<file path="src/rtl/fixed_pred_pkg.sv">
// Shared definitions for the FLAC FIXED-subframe reconstruction path:
// FSM encoding, accumulator sizing and the fixed-polynomial coefficient table.
package fixed_pred_pkg;

    typedef enum logic [1:0] {
        ST_IDLE   = 2'd0,
        ST_WARMUP = 2'd1,
        ST_DECODE = 2'd2,
        ST_DONE   = 2'd3
    } state_t;

    localparam int MAX_ORDER = 4;

    // |prediction + residual| <= 16 * 2^(SAMPLE_W-1), so four guard bits suffice.
    localparam int ACC_GUARD = 4;

    function automatic int acc_width(input int sample_w);
        return sample_w + ACC_GUARD;
    endfunction

    // Row = order, column = history tap (s1 newest); unused taps are zero.
    localparam int COEF [1:MAX_ORDER][1:MAX_ORDER] = '{
        '{ 1,  0, 0,  0},
        '{ 2, -1, 0,  0},
        '{ 3, -3, 1,  0},
        '{ 4, -6, 4, -1}
    };

endpackage

</file>
<file path="src/rtl/fixed_pred_calc.sv">
// Combinational fixed-polynomial predictor: order x sample history -> ACC_W
// prediction, built from shifts and adds only.
module fixed_pred_calc
    import fixed_pred_pkg::*;
#(
    parameter int SAMPLE_W = 16,
    parameter int ACC_W    = SAMPLE_W + ACC_GUARD
) (
    input  logic [2:0]            order,
    input  logic [4*SAMPLE_W-1:0] history,
    output logic [ACC_W-1:0]      pred
);

    // Every coefficient in the table is a constant, so each call folds to
    // one or two shifted copies of the operand.
    function automatic logic signed [ACC_W-1:0] scale(
        input logic signed [ACC_W-1:0] x,
        input int                      c
    );
        case (c)
            1:       scale = x;
            2:       scale = x <<< 1;
            3:       scale = (x <<< 1) + x;
            4:       scale = x <<< 2;
            -1:      scale = -x;
            -3:      scale = -((x <<< 1) + x);
            -6:      scale = -((x <<< 2) + (x <<< 1));
            default: scale = '0;
        endcase
    endfunction

    logic signed [ACC_W-1:0] ext    [1:MAX_ORDER];
    logic signed [ACC_W-1:0] term   [1:MAX_ORDER][1:MAX_ORDER];
    logic signed [ACC_W-1:0] by_ord [1:MAX_ORDER];

    genvar gi, gj;
    generate
        for (gi = 1; gi <= MAX_ORDER; gi++) begin : g_ext
            assign ext[gi] = {{(ACC_W-SAMPLE_W){history[gi*SAMPLE_W-1]}},
                              history[gi*SAMPLE_W-1 -: SAMPLE_W]};
        end
        for (gi = 1; gi <= MAX_ORDER; gi++) begin : g_ord
            for (gj = 1; gj <= MAX_ORDER; gj++) begin : g_tap
                assign term[gi][gj] = scale(ext[gj], COEF[gi][gj]);
            end
            assign by_ord[gi] = term[gi][1] + term[gi][2] + term[gi][3] + term[gi][4];
        end
    endgenerate

    always_comb begin
        pred = '0;
        case (order)
            3'd1:    pred = by_ord[1];
            3'd2:    pred = by_ord[2];
            3'd3:    pred = by_ord[3];
            3'd4:    pred = by_ord[4];
            default: pred = '0;
        endcase
    end

endmodule

</file>
<file path="src/rtl/fixed_predictor_decoder.sv">
// FLAC FIXED subframe sample reconstruction (orders 0-4): warm-up pass-through,
// then residual + polynomial prediction. Define FIXED_PRED_SAT_EN to saturate instead of wrap.
module fixed_predictor_decoder
    import fixed_pred_pkg::*;
#(
    parameter int SAMPLE_W = 16,
    parameter int ACC_W    = SAMPLE_W + ACC_GUARD
) (
    input  logic                iClock,
    input  logic                iReset_n,
    input  logic                iStart,
    input  logic [2:0]          iOrder,
    input  logic [15:0]         iBlockSize,
    input  logic                iValid,
    input  logic [SAMPLE_W-1:0] iData,
    output logic [SAMPLE_W-1:0] oSample,
    output logic                oValid,
    output logic                oDone,
    output logic                oError
);

    state_t                state_reg, state_next;
    logic [2:0]            order_reg;
    logic [15:0]           bsize_reg;
    logic [15:0]           count_reg;
    logic [15:0]           count_inc;
    logic [4*SAMPLE_W-1:0] hist_reg;
    logic [SAMPLE_W-1:0]   sample_reg;
    logic                  valid_reg;
    logic                  done_reg;
    logic                  error_reg;

    logic [ACC_W-1:0]        pred;
    logic signed [ACC_W-1:0] sum;
    logic [SAMPLE_W-1:0]     recon;
    logic                    order_ok;

    fixed_pred_calc #(
        .SAMPLE_W (SAMPLE_W),
        .ACC_W    (ACC_W)
    ) u_calc (
        .order   (order_reg),
        .history (hist_reg),
        .pred    (pred)
    );

    assign count_inc = count_reg + 16'd1;
    assign order_ok  = (iOrder <= 3'(MAX_ORDER));
    assign sum       = $signed(pred)
                     + $signed({{(ACC_W-SAMPLE_W){iData[SAMPLE_W-1]}}, iData});

`ifdef FIXED_PRED_SAT_EN
    localparam logic signed [ACC_W-1:0] SAT_MAX =
        {{(ACC_W-SAMPLE_W+1){1'b0}}, {(SAMPLE_W-1){1'b1}}};
    localparam logic signed [ACC_W-1:0] SAT_MIN =
        {{(ACC_W-SAMPLE_W+1){1'b1}}, {(SAMPLE_W-1){1'b0}}};

    always_comb begin
        recon = sum[SAMPLE_W-1:0];
        if (sum > SAT_MAX)
            recon = SAT_MAX[SAMPLE_W-1:0];
        else if (sum < SAT_MIN)
            recon = SAT_MIN[SAMPLE_W-1:0];
    end
`else
    logic sum_unused;
    assign recon      = sum[SAMPLE_W-1:0];
    assign sum_unused = ^sum[ACC_W-1:SAMPLE_W];
`endif

    always_comb begin
        state_next = state_reg;
        case (state_reg)
            ST_IDLE: begin
                if (iStart && order_ok) begin
                    if (iBlockSize == 16'd0)
                        state_next = ST_DONE;
                    else if (iOrder != 3'd0)
                        state_next = ST_WARMUP;
                    else
                        state_next = ST_DECODE;
                end
            end
            ST_WARMUP: begin
                // A short block can end before the warm-ups do.
                if (iValid) begin
                    if (count_inc == bsize_reg)
                        state_next = ST_DONE;
                    else if (count_inc == {13'd0, order_reg})
                        state_next = ST_DECODE;
                end
            end
            ST_DECODE: begin
                if (iValid && count_inc == bsize_reg)
                    state_next = ST_DONE;
            end
            ST_DONE:  state_next = ST_IDLE;
            default:  state_next = ST_IDLE;
        endcase
    end

    always_ff @(posedge iClock) begin
        if (!iReset_n) begin
            state_reg  <= ST_IDLE;
            order_reg  <= '0;
            bsize_reg  <= '0;
            count_reg  <= '0;
            hist_reg   <= '0;
            sample_reg <= '0;
            valid_reg  <= 1'b0;
            done_reg   <= 1'b0;
            error_reg  <= 1'b0;
        end else begin
            state_reg <= state_next;
            valid_reg <= 1'b0;
            // Delayed by one so the pulse never overlaps the final sample strobe.
            done_reg  <= (state_reg == ST_DONE);
            case (state_reg)
                ST_IDLE: begin
                    if (iStart) begin
                        if (!order_ok) begin
                            error_reg <= 1'b1;
                        end else begin
                            error_reg <= 1'b0;
                            order_reg <= iOrder;
                            bsize_reg <= iBlockSize;
                            count_reg <= '0;
                            hist_reg  <= '0;
                        end
                    end
                end
                ST_WARMUP: begin
                    if (iValid) begin
                        sample_reg <= iData;
                        valid_reg  <= 1'b1;
                        hist_reg   <= {hist_reg[3*SAMPLE_W-1:0], iData};
                        count_reg  <= count_inc;
                    end
                end
                ST_DECODE: begin
                    if (iValid) begin
                        sample_reg <= recon;
                        valid_reg  <= 1'b1;
                        hist_reg   <= {hist_reg[3*SAMPLE_W-1:0], recon};
                        count_reg  <= count_inc;
                    end
                end
                default: ;
            endcase
        end
    end

    assign oSample = sample_reg;
    assign oValid  = valid_reg;
    assign oDone   = done_reg;
    assign oError  = error_reg;

endmodule

</file>
<file path="config.mk">
export PLATFORM = ihp-sg13g2
export DESIGN_NAME = fixed_predictor_decoder
export DESIGN_NICKNAME = d
export VERILOG_FILES = /design/src/rtl/fixed_pred_pkg.sv /design/src/rtl/fixed_pred_calc.sv /design/src/rtl/fixed_predictor_decoder.sv
export SDC_FILE = /design/constraint.sdc
export NUM_CORES = 1
export LEC_CHECK = 0
export BUFFER_PORTS_ARGS = -buffer_cell sg13g2_buf_2
export CAP_MARGIN = 10
export CORE_MARGIN = 22
export CORE_UTILIZATION = 40
export CTS_CLUSTER_DIAMETER = 30
export DETAILED_ROUTE_END_ITERATION = 8
export PLACE_DENSITY = 0.64
export SLEW_MARGIN = 25
export SYNTH_ARGS = -nofsm -noshare
export SYNTH_HDL_FRONTEND = slang
export SYNTH_HIERARCHICAL = 1
export SYNTH_SLANG_ARGS = --single-unit
export TNS_END_PERCENT = 100
</file>
<file path="constraint.sdc">
create_clock -name iClock -period 3.5 [get_ports iClock]
set_input_delay 0.175 -clock iClock [delete_from_list [all_inputs] [get_ports iClock]]
set_output_delay 0.175 -clock iClock [all_outputs]
set_load 0.005 [all_outputs]
</file>
==> flow_summary.html, run 1 <==
<table>
<tr><th>Metric</th><th>Value</th></tr>
<tr><th colspan="2">STA</th></tr>
<tr><td>Worst setup skew after layout</td><td>0.0302 ns</td></tr>
<tr><td>Setup repair after global routing missed its margin</td><td>yes</td></tr>
<tr><td>Max-slew violation total from the final report</td><td>0</td></tr>
<tr><td>Worst Slack Setup Final</td><td>-0.171 ns</td></tr>
<tr><td>Post-route fraction of the period consumed by the critical path</td><td>105%</td></tr>
<tr><td>Max-fanout violation count</td><td>1</td></tr>
<tr><td>Final setup fails</td><td>5</td></tr>
<tr><td>Relative slew slack</td><td>71.8%</td></tr>
<tr><td>Worst Tran Pin Value</td><td>0.708 ns</td></tr>
<tr><td>Achievable Freq</td><td>272 MHz</td></tr>
<tr><td>Crit path time final</td><td>3.67 ns</td></tr>
<tr><td>Fin. Hold Viols</td><td>0</td></tr>
<tr><td>WHS</td><td>0.0297 ns</td></tr>
<tr><th colspan="2">Detailed routing</th></tr>
<tr><td>Via count</td><td>13500</td></tr>
<tr><td>Routed Antenna Nets</td><td>0</td></tr>
<tr><td>WL Metal2</td><td>26300 microns</td></tr>
<tr><td>Detailed Routing Iterations Pass 1</td><td>4</td></tr>
<tr><td>Violation count after the first detailed-routing iteration</td><td>803</td></tr>
<tr><td>Average wire per standard cell</td><td>23.6 microns</td></tr>
<tr><td>Number of DRC violations after detailed routing</td><td>0</td></tr>
<tr><td>Metal4 Routed Length</td><td>1990 microns</td></tr>
<tr><td>Max layer used</td><td>Metal5</td></tr>
<tr><td>Amount of wire on Metal3 after detailed routing</td><td>23800 microns</td></tr>
<tr><td>Detail-routed via count per cell</td><td>6.14</td></tr>
<tr><td>Total wirelength of the detailed-routed design</td><td>52100 microns</td></tr>
<tr><th colspan="2">Placement</th></tr>
<tr><td>Last weighted congestion value of the routability-driven placer</td><td>0.515</td></tr>
<tr><td>Post-place instance area</td><td>24900 sq um</td></tr>
<tr><td>Buffers on Ports</td><td>57</td></tr>
<tr><td>Pre-CTS WS</td><td>-0.0605 ns</td></tr>
<tr><td>Post-detail-place hpwl</td><td>40600 microns</td></tr>
<tr><th colspan="2">Layout</th></tr>
<tr><td>Commonest cells after routing, fill and taps aside</td><td>235 x sg13g2_buf_1, 181 x sg13g2_xnor2_1, 161 x sg13g2_o21ai_1</td></tr>
<tr><td>Antenna Diode Count</td><td>0</td></tr>
<tr><td>Share of final-layout standard cells stronger than drive strength 1</td><td>9.21%</td></tr>
<tr><td>Number of flip-flops under the largest register name</td><td>64</td></tr>
<tr><td>Area Overhead vs Synth</td><td>17.1%</td></tr>
<tr><td>Utilization of the core after routing</td><td>47.3%</td></tr>
<tr><td>Final Net Count</td><td>2237</td></tr>
<tr><td>Post-route cell area</td><td>27100 sq um</td></tr>
<tr><td>Area occupied by multi-input gates</td><td>15300 sq um</td></tr>
<tr><td>Area used by sequential logic in the layout</td><td>5890 sq um</td></tr>
<tr><td>Number of fillers in the final layout</td><td>3534</td></tr>
<tr><td>Most common cell after layout, fill and taps aside</td><td>sg13g2_buf_1</td></tr>
<tr><th colspan="2">Worst setup path</th></tr>
<tr><td>Worst-path maximum fanout</td><td>5</td></tr>
<tr><td>Data required time of the worst path</td><td>3.77 ns</td></tr>
<tr><td>Crit path arrival time</td><td>3.94 ns</td></tr>
<tr><td>Number of buffers and inverters on the critical path</td><td>3</td></tr>
<tr><td>Critical Path Source Type</td><td>flip-flop</td></tr>
<tr><td>Slowest stage delay, CP</td><td>0.21 ns</td></tr>
<tr><td>Kind of capture point of the worst setup path</td><td>flip-flop</td></tr>
<tr><td>CP top delay family</td><td>simple AND/OR/NAND/NOR gates</td></tr>
<tr><td>Critical-path cell with the highest stage delay</td><td>sg13g2_dfrbpq_2</td></tr>
<tr><td>Crit Path Category</td><td>reg2reg</td></tr>
<tr><th colspan="2">Min path</th></tr>
<tr><td>Class of the tightest hold or removal check</td><td>in2reg</td></tr>
<tr><th colspan="2">Logic synthesis</th></tr>
<tr><td>Post-Synthesis Cell Area</td><td>23200 sq um</td></tr>
<tr><td>Cell count after synthesis</td><td>1848</td></tr>
<tr><td>Post-synthesis average cell area</td><td>12.5 sq um</td></tr>
<tr><td>Count of yosys warnings during synthesis</td><td>4</td></tr>
<tr><th colspan="2">Global route</th></tr>
<tr><td>GR Util All Layers</td><td>8.29%</td></tr>
<tr><td>Initial antenna violation count</td><td>0</td></tr>
<tr><td>Vias in the first global route</td><td>12800</td></tr>
<tr><td>Maximum number of pins on one net before global-route repair</td><td>17</td></tr>
<tr><td>Overflow after GRT</td><td>0</td></tr>
<tr><td>Global-route wire length before repair</td><td>81000 microns</td></tr>
<tr><th colspan="2">Floorplanning</th></tr>
<tr><td>Initial core utilization</td><td>40.4%</td></tr>
<tr><td>Die extent in x</td><td>285 microns</td></tr>
<tr><td>I/O Pins</td><td>58</td></tr>
<tr><td>Die H</td><td>285 microns</td></tr>
<tr><td>Core ar.</td><td>57300 sq um</td></tr>
<tr><td>Die area</td><td>81000 sq um</td></tr>
<tr><td>Number of tap cells inserted</td><td>0</td></tr>
<tr><td>Standard-cell row count</td><td>63</td></tr>
<tr><th colspan="2">Run status</th></tr>
<tr><td>Failing checks</td><td>max-fanout violations, negative setup slack</td></tr>
<tr><td>Outcome</td><td>finished with violations</td></tr>
<tr><th colspan="2">Pwr</th></tr>
<tr><td>Peak supply drop</td><td>0.00510 V</td></tr>
<tr><td>Total power per unit cell area</td><td>188 nW/um^2</td></tr>
<tr><td>Static leakage</td><td>2010 nW</td></tr>
<tr><th colspan="2">Clock network</th></tr>
<tr><td>Cts bufs inserted</td><td>49</td></tr>
<tr><td>Maximum clock insertion buffer count</td><td>3</td></tr>
<tr><td>Max H-tree Level</td><td>5</td></tr>
<tr><td>Clock tree root buffer cell</td><td>sg13g2_buf_8</td></tr>
<tr><td>Clock tree from TritonCTS</td><td>done</td></tr>
<tr><td>CTS clock-pin slew for the worst setup and hold paths</td><td>0.02 ns</td></tr>
<tr><td>Worst-skew pair later-pin latency</td><td>0.39 ns</td></tr>
<tr><td>CTS sink cnt</td><td>120</td></tr>
<tr><th colspan="2">Run</th></tr>
<tr><td>Total of max-cap violations</td><td>0</td></tr>
</table>
stage by stage:
step	cells	power (mW)	TNS [ns]
after detailed placement	2096	3.10	-0.206
after global routing	2205	5.33	-3.32
after floorplan	1967	2.79	0
after global placement	2096	3.09	-0.0222
after CTS	2166	5.08	0
final	2205	5.10	-0.494
repair_timing:
action                     CTS  global route
setup buffers               11            49
resized for setup           10            34
hold endpoints to repair     4            12
pin swaps                   15            72
hold buffers                 1            12
setup endpoints to repair    4            16
final timing paths:
path / slack, ns / endpoint / startpoint / depth (start not counted)
worst max register to register: -0.17 / oSample[14] / hist_reg[1] / 25
worst min-delay path: 0.03 / order_reg[2] / iOrder[2] / 3
worst min register to register: 0.30 / oSample[5] / oSample[5] / 2
worst max-delay path: -0.17 / oSample[14] / hist_reg[1] / 25
routing by layer:
layer	vias up	GRT usage, %
Metal5	-	0
Metal4	2	0.0855
Metal3	421	13.7
Metal2	6140	20.0
Metal1	6979	-
worst reg2reg max path, stage delays in order, from the launching register on:
cell and delay (ns):
sg13g2_dfrbpq_2 0.21, sg13g2_xnor2_1 0.13, sg13g2_xnor2_1 0.16, sg13g2_buf_2 0.13
sg13g2_mux2_1 0.16, sg13g2_a22oi_1 0.12, sg13g2_and4_1 0.20, sg13g2_a21o_1 0.13
sg13g2_and2_2 0.13, sg13g2_o21ai_1 0.06, sg13g2_a221oi_1 0.16, sg13g2_xor2_1 0.16
sg13g2_o21ai_1 0.12, sg13g2_or2_2 0.19, sg13g2_nand4_1 0.06, sg13g2_nand3_1 0.15
sg13g2_buf_1 0.11, sg13g2_a221oi_1 0.15, sg13g2_nand3_1 0.18, sg13g2_nand4_1 0.10
sg13g2_a22oi_1 0.12, sg13g2_or2_1 0.16, sg13g2_or2_1 0.13, sg13g2_a221oi_1 0.19
sg13g2_buf_1 0.12, sg13g2_o21ai_1 0.06
final cells by class:
| class | instances | area share [%] |
|---|---|---|
| multi-input cells | 1455 | 56.3 |
| flip-flops and latches | 120 | 21.7 |
| repair buffers | 349 | 10.9 |
| clock buffers | 50 | 5.57 |
| tie cells | 120 | 3.21 |
| inverters | 103 | 2.08 |
| clock inverters | 8 | 0.161 |
power breakdown:
part | switching (mW) | internal (mW) | total (mW)
combinational | 0.668 | 0.511 | 1.18
sequential | 0.0401 | 1.93 | 1.97
clock | 0.586 | 1.36 | 1.95
Power figures use the tool's default switching activity.
==> run 2, diff against run 1 <==
Settings changed: ABC_AREA set to 1, GPL_TIMING_DRIVEN set to 0.
==> flow_summary.html, run 2 <==
<table>
<tr><th>Metric</th><th>Value</th></tr>
<tr><th colspan="2">Clock network</th></tr>
<tr><td>Clock tree from TritonCTS</td><td>done (unchanged)</td></tr>
<tr><td>Clock tree root buffer cell</td><td>sg13g2_buf_8 (unchanged)</td></tr>
<tr><td>Max H-tree Level</td><td>5 (unchanged)</td></tr>
<tr><td>CTS sink cnt</td><td>120 (unchanged)</td></tr>
<tr><td>Maximum clock insertion buffer count</td><td>3 (unchanged)</td></tr>
<tr><td>Cts bufs inserted</td><td>49 (unchanged)</td></tr>
<tr><td>Worst-skew pair later-pin latency</td><td>0.37 ns (was 0.39 ns)</td></tr>
<tr><td>CTS clock-pin slew for the worst setup and hold paths</td><td>0.02 ns (about the same)</td></tr>
<tr><th colspan="2">STA</th></tr>
<tr><td>Final setup fails</td><td>0 (was 5)</td></tr>
<tr><td>Crit path time final</td><td>3.34 ns (was 3.67 ns)</td></tr>
<tr><td>Worst setup skew after layout</td><td>0.00813 ns (was 0.0302 ns)</td></tr>
<tr><td>Achievable Freq</td><td>299 MHz (was 272 MHz)</td></tr>
<tr><td>Max-slew violation total from the final report</td><td>0 (unchanged)</td></tr>
<tr><td>Setup TNS after final layout</td><td>0 ns (was -0.494 ns)</td></tr>
<tr><td>Relative slew slack</td><td>80.3% (was 71.8%)</td></tr>
<tr><td>Worst Tran Pin Value</td><td>0.495 ns (was 0.708 ns)</td></tr>
<tr><td>Max-fanout violation count</td><td>1 (unchanged)</td></tr>
<tr><td>Setup repair after global routing missed its margin</td><td>yes (unchanged)</td></tr>
<tr><td>Worst Slack Setup Final</td><td>0.157 ns (was -0.171 ns)</td></tr>
<tr><td>Post-route fraction of the period consumed by the critical path</td><td>95.5% (was 105%)</td></tr>
<tr><td>Fin. Hold Viols</td><td>0 (unchanged)</td></tr>
<tr><th colspan="2">Floorplanning</th></tr>
<tr><td>Standard-cell row count</td><td>58 (was 63)</td></tr>
<tr><td>Initial core utilization</td><td>40.3% (was 40.4%)</td></tr>
<tr><td>Die area</td><td>69900 sq um (was 81000 sq um)</td></tr>
<tr><td>Die H</td><td>264 microns (was 285 microns)</td></tr>
<tr><td>Number of tap cells inserted</td><td>0 (unchanged)</td></tr>
<tr><td>I/O Pins</td><td>58 (unchanged)</td></tr>
<tr><td>Die extent in x</td><td>264 microns (was 285 microns)</td></tr>
<tr><td>Core ar.</td><td>48200 sq um (was 57300 sq um)</td></tr>
<tr><th colspan="2">Worst setup path</th></tr>
<tr><td>Data required time of the worst path</td><td>3.74 ns (was 3.77 ns)</td></tr>
<tr><td>CP top delay family</td><td>simple AND/OR/NAND/NOR gates (unchanged)</td></tr>
<tr><td>Kind of capture point of the worst setup path</td><td>flip-flop (unchanged)</td></tr>
<tr><td>Crit path arrival time</td><td>3.58 ns (was 3.94 ns)</td></tr>
<tr><td>Critical-path cell with the highest stage delay</td><td>sg13g2_dfrbpq_2 (unchanged)</td></tr>
<tr><td>Number of buffers and inverters on the critical path</td><td>8 (was 3)</td></tr>
<tr><td>Slowest stage delay, CP</td><td>0.23 ns (was 0.21 ns)</td></tr>
<tr><td>Worst-case register-to-register setup slack</td><td>0.16 ns (was -0.17 ns)</td></tr>
<tr><td>Worst-path maximum fanout</td><td>6 (was 5)</td></tr>
<tr><td>Crit Path Category</td><td>reg2reg (unchanged)</td></tr>
<tr><td>Critical Path Source Type</td><td>flip-flop (unchanged)</td></tr>
<tr><td>Most Frequent Cell on Critical Path</td><td>sg13g2_nand2_2</td></tr>
<tr><th colspan="2">Global route</th></tr>
<tr><td>Vias in the first global route</td><td>10900 (was 12800)</td></tr>
<tr><td>GR Util All Layers</td><td>8.88% (was 8.29%)</td></tr>
<tr><td>Maximum number of pins on one net before global-route repair</td><td>17 (unchanged)</td></tr>
<tr><td>Overflow after GRT</td><td>0 (unchanged)</td></tr>
<tr><td>Global-route wire length before repair</td><td>72100 microns (was 81000 microns)</td></tr>
<tr><td>Initial antenna violation count</td><td>0 (unchanged)</td></tr>
<tr><th colspan="2">Placement</th></tr>
<tr><td>Last weighted congestion value of the routability-driven placer</td><td>0.514 (was 0.515)</td></tr>
<tr><td>Post-detail-place hpwl</td><td>38300 microns (was 40600 microns)</td></tr>
<tr><td>Pre-CTS WS</td><td>-0.246 ns (was -0.0605 ns)</td></tr>
<tr><td>Post-place instance area</td><td>21200 sq um (was 24900 sq um)</td></tr>
<tr><td>Count of placed standard cells including taps</td><td>1858 (was 2096)</td></tr>
<tr><td>Buffers on Ports</td><td>56 (was 57)</td></tr>
<tr><th colspan="2">Run status</th></tr>
<tr><td>Outcome</td><td>finished with violations (unchanged)</td></tr>
<tr><td>Failing checks</td><td>max-fanout violations (was max-fanout violations, negative setup slack)</td></tr>
<tr><th colspan="2">Min path</th></tr>
<tr><td>Class of the tightest hold or removal check</td><td>in2reg (unchanged)</td></tr>
<tr><th colspan="2">Layout</th></tr>
<tr><td>Cell Count, Final, Fillers Out</td><td>2005 (was 2205)</td></tr>
<tr><td>Number of flip-flops under the largest register name</td><td>64 (unchanged)</td></tr>
<tr><td>Commonest cells after routing, fill and taps aside</td><td>212 x sg13g2_nand2_1, 200 x sg13g2_inv_1, 188 x sg13g2_buf_1 (was 235 x sg13g2_buf_1, 181 x sg13g2_xnor2_1, 161 x sg13g2_o21ai_1)</td></tr>
<tr><td>Most common cell after layout, fill and taps aside</td><td>sg13g2_nand2_1 (was sg13g2_buf_1)</td></tr>
<tr><td>Share of final-layout standard cells stronger than drive strength 1</td><td>12.6% (was 9.21%)</td></tr>
<tr><td>Final Net Count</td><td>2038 (was 2237)</td></tr>
<tr><td>Number of fillers in the final layout</td><td>2980 (was 3534)</td></tr>
<tr><td>Post-route cell area</td><td>23900 sq um (was 27100 sq um)</td></tr>
<tr><td>Area Overhead vs Synth</td><td>23.1% (was 17.1%)</td></tr>
<tr><td>Antenna Diode Count</td><td>0 (unchanged)</td></tr>
<tr><th colspan="2">Detailed routing</th></tr>
<tr><td>Via count</td><td>11500 (was 13500)</td></tr>
<tr><td>Detailed Routing Iterations Pass 1</td><td>4 (unchanged)</td></tr>
<tr><td>Number of DRC violations after detailed routing</td><td>0 (unchanged)</td></tr>
<tr><td>Total wirelength of the detailed-routed design</td><td>47400 microns (was 52100 microns)</td></tr>
<tr><td>Routed Antenna Nets</td><td>0 (unchanged)</td></tr>
<tr><td>Detail-routed via count per cell</td><td>5.74 (was 6.14)</td></tr>
<tr><td>Average wire per standard cell</td><td>23.7 microns (was 23.6 microns)</td></tr>
<tr><td>Violation count after the first detailed-routing iteration</td><td>594 (was 803)</td></tr>
<tr><th colspan="2">Logic synthesis</th></tr>
<tr><td>Cell count after synthesis</td><td>1631 (was 1848)</td></tr>
<tr><td>Post-synthesis average cell area</td><td>11.9 sq um (was 12.5 sq um)</td></tr>
<tr><td>Post-Synthesis Cell Area</td><td>19400 sq um (was 23200 sq um)</td></tr>
<tr><td>Count of yosys warnings during synthesis</td><td>4 (unchanged)</td></tr>
<tr><th colspan="2">Pwr</th></tr>
<tr><td>Total power per unit cell area</td><td>446 nW/um^2 (was 188 nW/um^2)</td></tr>
<tr><td>Peak supply drop</td><td>0.00693 V (was 0.00510 V)</td></tr>
<tr><td>Static leakage</td><td>1620 nW (was 2010 nW)</td></tr>
<tr><th colspan="2">Run</th></tr>
<tr><td>Total of max-cap violations</td><td>0 (unchanged)</td></tr>
</table>
-- run 2: per-stage QoR --
stage,total power [mW],hold WS [ns],util (%)
finish,10.7,0.0348,49.6
global route,11.5,0.0165,49.6
CTS,10.1,0.0168,48.0
detailed placement,7.96,0.286,43.9
global placement,7.71,0.279,43.1
floorplan,6.74,0.268,-
-- run 2: path summary, 6_finish.rpt --
kind                               startpoint            end  cells past startpoint
worst max-delay path             hist_reg[18]   hist_reg[15]                     36
worst min-delay path                iOrder[0]   order_reg[0]                      3
worst max register to register   hist_reg[18]   hist_reg[15]                     36
worst min register to register  count_reg[13]  count_reg[13]                      2
-- run 2: repair_timing --
action,CTS,global route
hold buffers,13,0
pin swaps,11,64
endpoints found under the setup margin,8,20
gates resized for setup,8,91
endpoints found under the hold margin,13,0
setup buffers,18,62
-- run 2: per-layer routing --
metal	wire length, microns	global-route usage, %	share of wire, %	vias up
Metal5	10	0	0.021	-
Metal4	2450	0.182	5.2	2
Metal3	19200	13.3	41	347
Metal2	25800	23.1	54	5121
Metal1	-	-	-	6034
-- run 2: tightest hold or removal path: stages --
cell and delay [ns]:
sg13g2_buf_2 0.07, sg13g2_o21ai_1 0.09, sg13g2_a21oi_1 0.03
-- run 2: area by class of cell --
class                   instances  area (sq um)  share of cell area (%)
multi-input cells            1223         12000                    50.1
clock inverters                 8          43.5                   0.182
repair buffers                201          1770                    7.39
clock buffers                  49          1500                    6.29
flip-flops and latches        120          5900                    24.7
inverters                     207          1160                    4.84
tie cells                     120           871                    3.64
plain buffers                  77           699                    2.92
-- run 2: where the power goes --
group          switching [mW]  internal, mW  total [mW]
logic                    3.80          2.62        6.42
registers               0.130          2.20        2.33
clock network           0.558          1.36        1.92
